[config.mk]
export PLATFORM = asap7
export DESIGN_NAME = display_mux7seg_flat
export DESIGN_NICKNAME = d
export VERILOG_FILES = /design/src/rtl/display_mux7seg_if.sv /design/src/rtl/display_mux7seg.sv /design/src/flat_wrapper.sv
export SDC_FILE = /design/constraint.sdc
export NUM_CORES = 1
export LEC_CHECK = 0
export BUFFER_PORTS_ARGS = -buffer_cell BUFx4_ASAP7_75t_R
export CAP_MARGIN = 20
export CORE_AREA = 0.8 0.8 12.3 12.5
export CORNER = BC
export DETAILED_ROUTE_END_ITERATION = 12
export DIE_AREA = 0 0 13.1 13.3
export GPL_TIMING_DRIVEN = 0
export PLACE_DENSITY = 0.63
export SKIP_CTS_REPAIR_TIMING = 1
export SLEW_MARGIN = 10
export SYNTH_ARGS = -nofsm -noshare
export SYNTH_HDL_FRONTEND = slang
export SYNTH_SLANG_ARGS = --single-unit
export TNS_END_PERCENT = 100
[constraint.sdc]
# times in ps, capacitances in fF
create_clock -name clock -period 460 [get_ports clock]
set_input_delay 138 -clock clock [delete_from_list [all_inputs] [get_ports clock]]
set_output_delay 138 -clock clock [all_outputs]
set_load 5 [all_outputs]
[src/rtl/display_mux7seg_if.sv]
// Bundle of the display driver's control/data inputs and scanned display outputs.
interface display_mux7seg_if #(
  parameter int unsigned DIGITS = 4
);
  logic                  en;
  logic                  load;
  logic [4*DIGITS-1:0]   value;
  logic [DIGITS-1:0]     dp_in;
  logic [6:0]            seg;
  logic                  dp;
  logic [DIGITS-1:0]     an;
  logic                  frame;

  modport master (output en, load, value, dp_in, input seg, dp, an, frame);
  modport slave  (input en, load, value, dp_in, output seg, dp, an, frame);
endinterface

[src/rtl/display_mux7seg.sv]
// Multiplexed common-anode seven-segment driver: scans DIGITS nibbles with a dead
// cycle per digit slot and swaps in new values only at frame boundaries.
module display_mux7seg #(
  parameter int unsigned DIGITS   = 4,
  parameter int unsigned SCAN_DIV = 50000,
  parameter int unsigned HEX_MODE = 0,
  parameter int unsigned BLANK_LZ = 1
) (
  input  logic              clock,
  input  logic              reset,
  display_mux7seg_if.slave  bus
);
  localparam int unsigned CNT_W = (SCAN_DIV > 1) ? $clog2(SCAN_DIV) : 1;
  localparam int unsigned IDX_W = (DIGITS > 1) ? $clog2(DIGITS) : 1;
  localparam int unsigned VAL_W = 4 * DIGITS;

  logic [CNT_W-1:0]  cnt_q, cnt_d;
  logic [IDX_W-1:0]  idx_q, idx_d;
  logic [VAL_W-1:0]  disp_q, disp_d, shadow_q, shadow_d;
  logic [DIGITS-1:0] dpr_q, dpr_d, shadow_dp_q, shadow_dp_d;
  logic              pend_q, pend_d;
  logic [DIGITS-1:0] an_q, an_d;
  logic [6:0]        seg_q, seg_d;
  logic              dp_q, dp_d;
  logic              frame_q, frame_d;

  logic              cnt_wrap, idx_last, frame_end;
  logic [3:0]        nib;
  logic [DIGITS-1:0] zero_from;
  logic              blank;

  function automatic logic [6:0] decode(input logic [3:0] n);
    logic [6:0] s;
    case (n)
      4'h0: s = 7'b0000001;
      4'h1: s = 7'b1001111;
      4'h2: s = 7'b0010010;
      4'h3: s = 7'b0000110;
      4'h4: s = 7'b1001100;
      4'h5: s = 7'b0100100;
      4'h6: s = 7'b0100000;
      4'h7: s = 7'b0001111;
      4'h8: s = 7'b0000000;
      4'h9: s = 7'b0000100;
      4'hA: s = (HEX_MODE != 0) ? 7'b0001000 : 7'b1111111;
      4'hB: s = (HEX_MODE != 0) ? 7'b1100000 : 7'b1111111;
      4'hC: s = (HEX_MODE != 0) ? 7'b0110001 : 7'b1111111;
      4'hD: s = (HEX_MODE != 0) ? 7'b1000010 : 7'b1111111;
      4'hE: s = (HEX_MODE != 0) ? 7'b0110000 : 7'b1111111;
      default: s = (HEX_MODE != 0) ? 7'b0111000 : 7'b1111111;
    endcase
    return s;
  endfunction

  // Scan counters and frame-synchronous value update
  always_comb begin
    cnt_d       = cnt_q + CNT_W'(1);
    idx_d       = idx_q;
    disp_d      = disp_q;
    dpr_d       = dpr_q;
    shadow_d    = shadow_q;
    shadow_dp_d = shadow_dp_q;
    pend_d      = pend_q;

    cnt_wrap  = (cnt_q == CNT_W'(SCAN_DIV - 1));
    idx_last  = (idx_q == IDX_W'(DIGITS - 1));
    frame_end = cnt_wrap && idx_last;

    if (cnt_wrap) begin
      cnt_d = '0;
      idx_d = idx_last ? '0 : idx_q + IDX_W'(1);
    end

    if (frame_end) begin
      // A load arriving on the boundary itself beats anything still pending
      if (bus.load) begin
        disp_d = bus.value;
        dpr_d  = bus.dp_in;
        pend_d = 1'b0;
      end else if (pend_q) begin
        disp_d = shadow_q;
        dpr_d  = shadow_dp_q;
        pend_d = 1'b0;
      end
    end else if (bus.load) begin
      shadow_d    = bus.value;
      shadow_dp_d = bus.dp_in;
      pend_d      = 1'b1;
    end
  end

  // Digit selection, leading-zero detection and output pattern
  always_comb begin
    an_d    = '1;
    seg_d   = 7'b1111111;
    dp_d    = 1'b1;
    frame_d = (cnt_q == '0) && (idx_q == '0);

    nib = 4'(disp_q >> {idx_q, 2'b00});

    zero_from[DIGITS-1] = (disp_q[VAL_W-1 -: 4] == 4'h0);
    for (int i = int'(DIGITS) - 2; i >= 0; i--) begin
      zero_from[i] = zero_from[i+1] && (disp_q[4*i +: 4] == 4'h0);
    end
    blank = (BLANK_LZ != 0) && (idx_q != '0) && zero_from[idx_q];

    if (bus.en && (cnt_q != '0)) begin
      an_d  = ~(DIGITS'(1) << idx_q);
      seg_d = blank ? 7'b1111111 : decode(nib);
      dp_d  = ~dpr_q[idx_q];
    end
  end

  always_ff @(posedge clock) begin
    if (reset) begin
      cnt_q       <= '0;
      idx_q       <= '0;
      disp_q      <= '0;
      dpr_q       <= '0;
      shadow_q    <= '0;
      shadow_dp_q <= '0;
      pend_q      <= 1'b0;
      an_q        <= '1;
      seg_q       <= 7'b1111111;
      dp_q        <= 1'b1;
      frame_q     <= 1'b0;
    end else begin
      cnt_q       <= cnt_d;
      idx_q       <= idx_d;
      disp_q      <= disp_d;
      dpr_q       <= dpr_d;
      shadow_q    <= shadow_d;
      shadow_dp_q <= shadow_dp_d;
      pend_q      <= pend_d;
      an_q        <= an_d;
      seg_q       <= seg_d;
      dp_q        <= dp_d;
      frame_q     <= frame_d;
    end
  end

  assign bus.an    = an_q;
  assign bus.seg   = seg_q;
  assign bus.dp    = dp_q;
  assign bus.frame = frame_q;
endmodule

[src/flat_wrapper.sv]
// flat-port wrapper written by rule: the top's interface ports become plain ports
module display_mux7seg_flat 
#(
  parameter int unsigned DIGITS   = 4,
  parameter int unsigned SCAN_DIV = 50000,
  parameter int unsigned HEX_MODE = 0,
  parameter int unsigned BLANK_LZ = 1
)
  (clock, reset, bus_en, bus_load, bus_value, bus_dp_in, bus_seg, bus_dp, bus_an, bus_frame);
  display_mux7seg_if #(.DIGITS(DIGITS)) bus_i ();
  input  logic clock;
  input  logic reset;
  input wire logic [$bits(bus_i.en)-1:0] bus_en;
  input wire logic [$bits(bus_i.load)-1:0] bus_load;
  input wire logic [$bits(bus_i.value)-1:0] bus_value;
  input wire logic [$bits(bus_i.dp_in)-1:0] bus_dp_in;
  output wire logic [$bits(bus_i.seg)-1:0] bus_seg;
  output wire logic [$bits(bus_i.dp)-1:0] bus_dp;
  output wire logic [$bits(bus_i.an)-1:0] bus_an;
  output wire logic [$bits(bus_i.frame)-1:0] bus_frame;
  assign bus_i.en = bus_en;
  assign bus_i.load = bus_load;
  assign bus_i.value = bus_value;
  assign bus_i.dp_in = bus_dp_in;
  assign bus_seg = bus_i.seg;
  assign bus_dp = bus_i.dp;
  assign bus_an = bus_i.an;
  assign bus_frame = bus_i.frame;
  display_mux7seg #(.DIGITS(DIGITS), .SCAN_DIV(SCAN_DIV), .HEX_MODE(HEX_MODE), .BLANK_LZ(BLANK_LZ)) u_core (.clock(clock), .reset(reset), .bus(bus_i));
endmodule
* Yosys cells after proc, flatten, opt, wreduce, memory -nomap -nowiden
Memory sizes are Yosys's and may differ from the RTL's. A register that Yosys moved wholly into a read port is not among the register bits.
Cells that the tools add are included.
** Operators by class
- $add $sub $neg :: 2
- Reductions and logical operators :: 22
- Order comparisons :: 1
- Shifts and indexed selects :: 2
- Mux-type cells :: 9
- Bitwise operators :: 4
- Eq/ne operators :: 2
** Operators by type and width (number)
- 2-to-1 mux 16 bit :: 2
- adder 16 x 1 -> 16 bit (second input constant) :: 1
- equality test 16 bit (second input constant) :: 1
- zero test 16 bit :: 1
- zero test 4 bit :: 4
- nonzero test 16 bit :: 1
- >> shifter 16 x 4 -> 4 bit :: 1
- 2-to-1 mux 4 bit :: 2
- logical AND 1 bit :: 7
- OR reduction 2 bit :: 3
- binary-select mux 1 bit (select 2 bit) :: 2
- inverter 4 bit :: 1
- AND reduction 2 bit :: 2
- nonzero test 2 bit :: 2
- << shifter 1 x 2 -> 4 bit (first input constant) :: 1
- < comparator 2 x 3 -> 1 bit (second input constant) :: 1
- inverter 1 bit :: 3
- OR reduction 3 bit :: 1
- adder 2 x 1 -> 2 bit (second input constant) :: 1
- equality test 2 bit (second input constant) :: 1
- zero test 2 bit :: 1
- 2-to-1 mux 1 bit :: 2
- 2-to-1 mux 2 bit :: 1
** Word-level totals
- Input port bits :: 24
- Logic and storage cells :: 53
- Bits in registers :: 65
- Output and inout bits :: 13
- Memories kept :: 1
- ROM bits :: 112
** Memories
- (name not given) :: words 16, width 7, rd ports 1, clocked after Yosys merged registers in 1, write ports 0, line display_mux7seg.sv:34 : case (n)

* Logic depth before layout (Yosys ltp)
Gate-level depths: netlist of the first run.
- Depth after elaboration :: 8
- Depth in mapped cells :: 7
- Depth with buffers taken out :: 5

* Worst setup path before layout of the first run
Ideal clock, no wire load.
- Kind :: input-to-reg
- Start :: input bus_load
- End :: register u_core.disp_q[0]
- Buffers on the path :: 1
- Library setup time :: 15.1 ps
- Arrival :: 250.9 ps
- Cell stages on the path :: 6
- Setup slack :: 194.1 ps
- Cells stage by stage :: INVx1 > NAND2x1 > AND4x2 > BUFx6f > OA211x2 > OA21x2
** Between the ends
- Longest elaborated chain between the ends :: 2
- Elaborated cells on any way between the ends :: 3
- Classes of those cells :: mux: 1; reduce/logical: 2
** Ends and longest elaborated chain
- start: declaration :: line flat_wrapper.sv:14 : input wire logic [$bits(bus_i.load)-1:0] bus_load;
- nonzero test 2 bit (no source line)
- AND reduction 2 bit (no source line)
- end signal: assignment :: line display_mux7seg.sv:130 : disp_q <= disp_d;
- end: declaration :: line display_mux7seg.sv:19 : logic [VAL_W-1:0] disp_q, disp_d, shadow_q, shadow_d;
Parallel ways exist; a longest one is shown, timed or not.
A chain may end at the register's enable or synchronous reset.

* Worst setup path after layout of the first run
- Start :: register u_core.dp_q, in the netlist u_core.bus.dp
- End :: output bus_dp
** RTL lines
- start: declaration :: line display_mux7seg.sv:24 : logic dp_q, dp_d;
- start signal: assignment :: line display_mux7seg.sv:137 : dp_q <= dp_d;
- end: declaration :: line flat_wrapper.sv:18 : output wire logic [$bits(bus_i.dp)-1:0] bus_dp;
No word-level cell between the ends.

==> results.cfg, run 1 <==
[run_status]
status = completed

[timing]
setup_viol = 0
finClkSkew_ps = 2.73
finalCritPeriodShare_pct = 54.6
max_freq_mhz = 3980
hold_violations = 0
post-route-min-period_ps = 251
maxSlewViolCount = 0
maxSlewHeadroom_pct = 85.8
rsz0062_at_grt = false
fin_setup_tns_ps = 0
worstMarginPinSlew_ps = 45.5

[cts]
clock-sinks = 72
h-tree-depth = 3
cts_tree = done
numCtsBuffers = 9
cts.clk_slew.worst_paths_ps = 18
insertion_delay_ps = 47
clock-root-buffer = BUFx4
clk_path_buf_depth = 2

[placement]
hpwl_um = 658
port_buffers = 36
gp_congestion = 0.542
dpl-instance-area_um2 = 57.9

[worst_setup_path]
cp.required_ps = 322
startpoint_type = register
worst_ep_arrival_time_ps = 113
worstSetupEndpointType = output port
crit_fanout = 1
critical_path_class = reg -> out

[floorplanning]
die_width_um = 13.1
dieHeight_um = 13.3
initial_utilization_pct = 38.9
core_um2 = 133
row_count = 43
dieArea_um2 = 174
ioPinCount = 37

[synth]
yosys_warnings = 1
yosysSeqAreaShare_pct = 40.6
syn_area_um2 = 51.7
async_flop_share_pct = 0
syn_area_per_cell_um2 = 0.137
synth_nets = 401
synth_top_flop_cell = DFFHQNx1
synth_seq_cells = 72
synth_cell_types = 31
synthCells = 377

[grt]
grt_max_degree = 13
grt_util_m3_pct = 11.9
grt_pass1_vias = 3188
grtUsagem2_pct = 16.5
grt-ovfl-total = 0
grt_use_total_pct = 6.59
use_m4_pct = 2.21
busiest_layer = M2
grt_pass1_wl_um = 1460

[drt]
num_vias = 3386
wl_um = 896
firstDrtPassIters = 4
ant_nets = 0
wl_per_cell_um = 1.74
vias_per_cell = 6.57
drt_iter0_drc = 76
drcViolationCount = 0

[cells_and_area]
final_common_cell = DFFHQNx1
postLayoutCellArea_um2 = 60.0
area_growth_pct = 16.0
drive_gt1_share_pct = 43.6
finalNetCount = 448
antenna_cells = 0
fillers = 653
register_area_um2 = 21.0
multi_input_area_um2 = 27.4
final_util_pct = 45.2
final_cell_mix = DFFHQNx1 (72), NAND2x1 (57), BUFx4 (45)

[pwr]
power_mw = 0.491
power.density_nw_per_um2 = 8180
ir_drop_mv = 2.30
power.leakage_nw = 41.2

[min_path]
min-delay-path-class = reg -> reg

[job]
maxCapViolCount = 0
-- flip-flops by register name, indices dropped and copies added (netlist names), 2 cells and up --
register,cells
u_core.shadow_dp_q,4
u_core.bus.an,4
u_core.shadow_q,16
u_core.disp_q,16
u_core.dpr_q,4
u_core.bus.seg,7
u_core.cnt_q,16
u_core.idx_q,2
-- final cells by class --
type | count | area share, %
Multi-Input combinational cell | 261 | 45.7
Clock inverter | 2 | 0.291
Sequential cell | 72 | 35.0
Timing Repair Buffer | 36 | 6.12
Inverter | 19 | 1.48
Clock buffer | 14 | 3.23
Tap cell | 86 | 4.18
Buffer | 25 | 4.01
-- where the power goes --
group / switching [mW] / total [mW] / leakage [nW] / internal [mW]
Clock: 0.0876 / 0.196 / 1.76 / 0.108
Sequential: 0.00568 / 0.249 / 11.3 / 0.243
Combinational: 0.0215 / 0.0460 / 28.1 / 0.0245
Total: 0.115 / 0.491 / 41.2 / 0.376
-- critical path, stage by stage, from the launching register on --
cell and delay, ps:
DFFHQNx1 37, INVx1 7, BUFx4 22
-- final timing paths --
kind / from / end / slack (ps) / depth (start not counted)
setup reg to reg: u_core.cnt_q[1] / u_core.cnt_q[15] / 249 / 5
setup / recovery: u_core.bus.dp / bus_dp / 209 / 2
hold reg to reg: u_core.pend_q / u_core.pend_q / 44 / 2
hold / removal: u_core.pend_q / u_core.pend_q / 44 / 2
-- per-layer routing --
layer,up-vias,wire length [µm]
M7,-,0
M4,17,59
M2,1821,415
M3,130,405
M5,0,15
M1,1418,-
M6,0,0
-- cell families (layout without fill, tap and decap cells) --
group,count (synthesis),in the layout,synth area share (%)
buffers and inverters,44,96,6.37
AO/OA/AOI/OAI,98,98,23.9
AND/OR/NAND/NOR,158,158,27.6
flip-flops,72,72,40.6
XOR/XNOR,5,5,1.55
-- metrics by stage --
stage / std cells / hold slack, ps / setup slack, ps
2_1_floorplan: 377 / 42.2 / 194
3_3_place_gp: 499 / 43.1 / 160
3_5_place_dp: 499 / 43.9 / 160
4_1_cts: 515 / 44.4 / 207
5_1_grt: 515 / 46.0 / 203
6_report: 515 / 44.4 / 209
-- cell usage after synthesis, types with 3 or more instances --
master / count / area share [%]
DFFHQNx1: 72 / 41
NAND2x1: 57 / 9.6
OA211x2: 42 / 9.5
NOR2x1: 24 / 4.1
OA21x2: 23 / 4.5
AND2x2: 19 / 3.2
INVx1: 18 / 1.5
AND3x1: 17 / 2.9
OR3x1: 14 / 2.4
BUFx2: 11 / 1.6
AO21x1: 10 / 1.7
AO211x2: 9 / 4.1
AND4x1: 8 / 1.6
BUFx3: 7 / 1.2
AOI211x1: 6 / 2.0
BUFx6f: 6 / 1.7
OR2x2: 6 / 1.0
OAI21x1: 4 / 0.90
OR4x1: 4 / 0.79
OR5x1: 3 / 0.68
XOR2x2: 3 / 0.93
Power figures use the tool's default switching activity.
==> inputs of run 2 (changes only) <==
--- a/config.mk
+++ b/config.mk
@@ -5,14 +5,15 @@
 export SDC_FILE = /design/constraint.sdc
 export NUM_CORES = 1
 export LEC_CHECK = 0
+export ABC_AREA = 1
 export BUFFER_PORTS_ARGS = -buffer_cell BUFx4_ASAP7_75t_R
 export CAP_MARGIN = 20
-export CORE_AREA = 0.8 0.8 12.3 12.5
+export CORE_AREA = 0.8 0.8 13.7 13.9
 export CORNER = BC
 export DETAILED_ROUTE_END_ITERATION = 12
-export DIE_AREA = 0 0 13.1 13.3
+export DIE_AREA = 0 0 14.5 14.7
 export GPL_TIMING_DRIVEN = 0
-export PLACE_DENSITY = 0.63
+export PLACE_DENSITY = 0.62
 export SKIP_CTS_REPAIR_TIMING = 1
 export SLEW_MARGIN = 10
 export SYNTH_ARGS = -nofsm -noshare
==> constraint.sdc (replaced) <==
# times in ps, capacitances in fF
create_clock -name clock -period 260 [get_ports clock]
set_input_delay 78 -clock clock [delete_from_list [all_inputs] [get_ports clock]]
set_output_delay 78 -clock clock [all_outputs]
set_load 5 [all_outputs]
==> results.cfg, run 2 <==
[run_status]
status = completed

[timing]
worstMarginPinSlew_ps = 56.9
setup_ws_ps = 59.0
setup_viol = 0
maxSlewViolCount = 0
maxSlewHeadroom_pct = 82.2
finClkSkew_ps = 2.67
hold_violations = 0
post-route-min-period_ps = 201
rsz0062_at_grt = false
finalCritPeriodShare_pct = 77.3
max_freq_mhz = 4980
fin_setup_tns_ps = 0

[floorplanning]
ioPinCount = 37
dieHeight_um = 14.7
row_count = 48
core_um2 = 167
dieArea_um2 = 213
die_width_um = 14.5
initial_utilization_pct = 39.2

[min_path]
whs_endpoint = u_core.dpr_q[3]
min-delay-start = u_core.dpr_q[3]
hold_depth = 3
min-delay-path-class = reg -> reg

[synth]
syn_area_um2 = 65.2
synth_top_flop_cell = DFFHQNx1
synth_cell_types = 30
synth.most_common_cell = INVx1
synth_nets = 560
synthTopCellsByArea = DFFHQNx1 (32%), NAND3x1 (10%), AOI21x1 (9.8%)
synth_top_cell_by_area = DFFHQNx1
yosysSeqAreaShare_pct = 32.2
synth_seq_cells = 72
yosys_warnings = 1
yosysTopAreaCellShare_pct = 32.2
synth_common_cells = INVx1 (76), DFFHQNx1 (72), NAND2x1 (68)
async_flop_share_pct = 0
syn_area_per_cell_um2 = 0.122
synthCells = 536

[placement]
port_buffers = 34
dpl-instance-area_um2 = 71.5
gp_congestion = 0.546
hpwl_um = 840
dpl_worst_slack_ps = 32.8

[drt]
num_vias = 4145
m2Wirelength_um = 487
ant_nets = 0
route.m4.wl_um = 64
vias_per_cell = 6.10
firstDrtPassIters = 3
drcViolationCount = 0
dr_wl_m3_um = 500
wl_um = 1080
drt_iter0_drc = 83
wl_per_cell_um = 1.59

[grt]
grt_pass1_vias = 3924
grt_max_degree = 11
grt_use_total_pct = 6.68
grt-ovfl-total = 0
grt_pass1_wl_um = 1820

[cts]
cts_tree = done
insertion_delay_ps = 47
clk_path_buf_depth = 2
numCtsBuffers = 9
clock-sinks = 72
h-tree-depth = 3
clock-root-buffer = BUFx4
cts.clk_slew.worst_paths_ps = 16

[worst_setup_path]
path_delay_family = simple AND/OR/NAND/NOR gates
crit_fanout = 10
cp_cell_sequence = INVx1 -> NAND2x1 -> NOR2x1 -> AND2x4 -> NAND3x2 -> BUFx2 -> OAI21x1 -> AOI21x1
worst_ep_arrival_time_ps = 237
critical_path_class = reg -> reg
cp_slowest_stage_delay_ps = 53
cp.depth = 8
cp.required_ps = 296
startpoint_type = register
slowest_stage = DFFHQNx1
r2r-start = u_core.cnt_q[8]
r2r_end = u_core.disp_q[15]
reg2reg_depth = 8
path_buf_inv = 2
r2r_slack_ps = 59
worstSetupEndpointType = register

[cells_and_area]
postLayoutCellArea_um2 = 72.9
final_cell_mix = INVx1 (76), DFFHQNx1 (72), NAND2x1 (68)
final_util_pct = 43.8
final_common_cell = INVx1
antenna_cells = 0
drive_gt1_share_pct = 20.0
finalNetCount = 605
reg_top3 = u_core.cnt_q: 16 flops, u_core.disp_q: 16 flops, u_core.shadow_q: 16 flops
area_growth_pct = 11.8

[job]
maxCapViolCount = 0

[pwr]
power.leakage_nw = 46.5
power.density_nw_per_um2 = 11100
ir_drop_mv = 2.38
power_mw = 0.807
-- run 2: changes by cell type in the layout (fill, tap and decap cells not counted), sizes merged, moves of 31 or more --
cell   delta
INV      +60
AOI21    +54
OAI21    +31
NAND3    +42
OA211    -42
NOR2     +44
-- run 2: cells by family (layout without fill, tap and decap cells) --
family | count (synthesis) | in the layout | synth area share (%)
XOR/XNOR | 1 | 1 | 0.246
buffers and inverters | 114 | 162 | 10.1
AND/OR/NAND/NOR | 227 | 227 | 36.9
AO/OA/AOI/OAI | 122 | 122 | 20.5
flip-flops | 72 | 72 | 32.2
-- run 2: cell type report --
cell class	instances	area (µm²)
clock buffer	14	1.41
timing repair buffer	34	3.47
buffer	33	2.96
multi-input combinational	350	37.6
sequential	72	21.0
fill	870	93.6
inverter	81	3.65
tap	96	2.80
-- run 2: how the worst max path moves through the flow --
stage | startpoint | endpoint
after global routing | u_core.cnt_q[8] | u_core.disp_q[1]
final | u_core.cnt_q[8] | u_core.disp_q[15]
after detailed placement | reset | u_core.bus.seg[4]
after global placement | reset | u_core.bus.seg[4]
after floorplan | reset | u_core.bus.seg[0]
after CTS | u_core.cnt_q[8] | u_core.disp_q[1]
-- run 2: tightest hold or removal path, stage by stage (launching register included) --
cell and delay, ps:
DFFHQNx1 36, INVx1 8, OAI21x1 6, AOI21x1 6
-- run 2: metal layers --
metal | share of wire (%) | GRT usage (%) | vias up
M1 | - | - | 1788
M2 | 45 | 15.8 | 2206
M3 | 46 | 12.5 | 125
M4 | 5.9 | 2.20 | 26
M5 | 2.3 | 2.24 | 0
M6 | 0 | 0 | 0
M7 | 0 | 0 | -
-- run 2: per-stage QoR --
step | hold WS, ps | instances
2_1_floorplan | 41.7 | 536
3_3_place_gp | 44.0 | 666
3_5_place_dp | 44.1 | 666
4_1_cts | 44.4 | 680
5_1_grt | 44.5 | 680
6_report | 44.0 | 680
-- run 2: report_power, final --
group,switching [mW],total [mW],internal [mW]
Combinational,0.0661,0.109,0.0433
Sequential,0.00727,0.436,0.428
Clock,0.142,0.262,0.120
Total,0.215,0.807,0.591
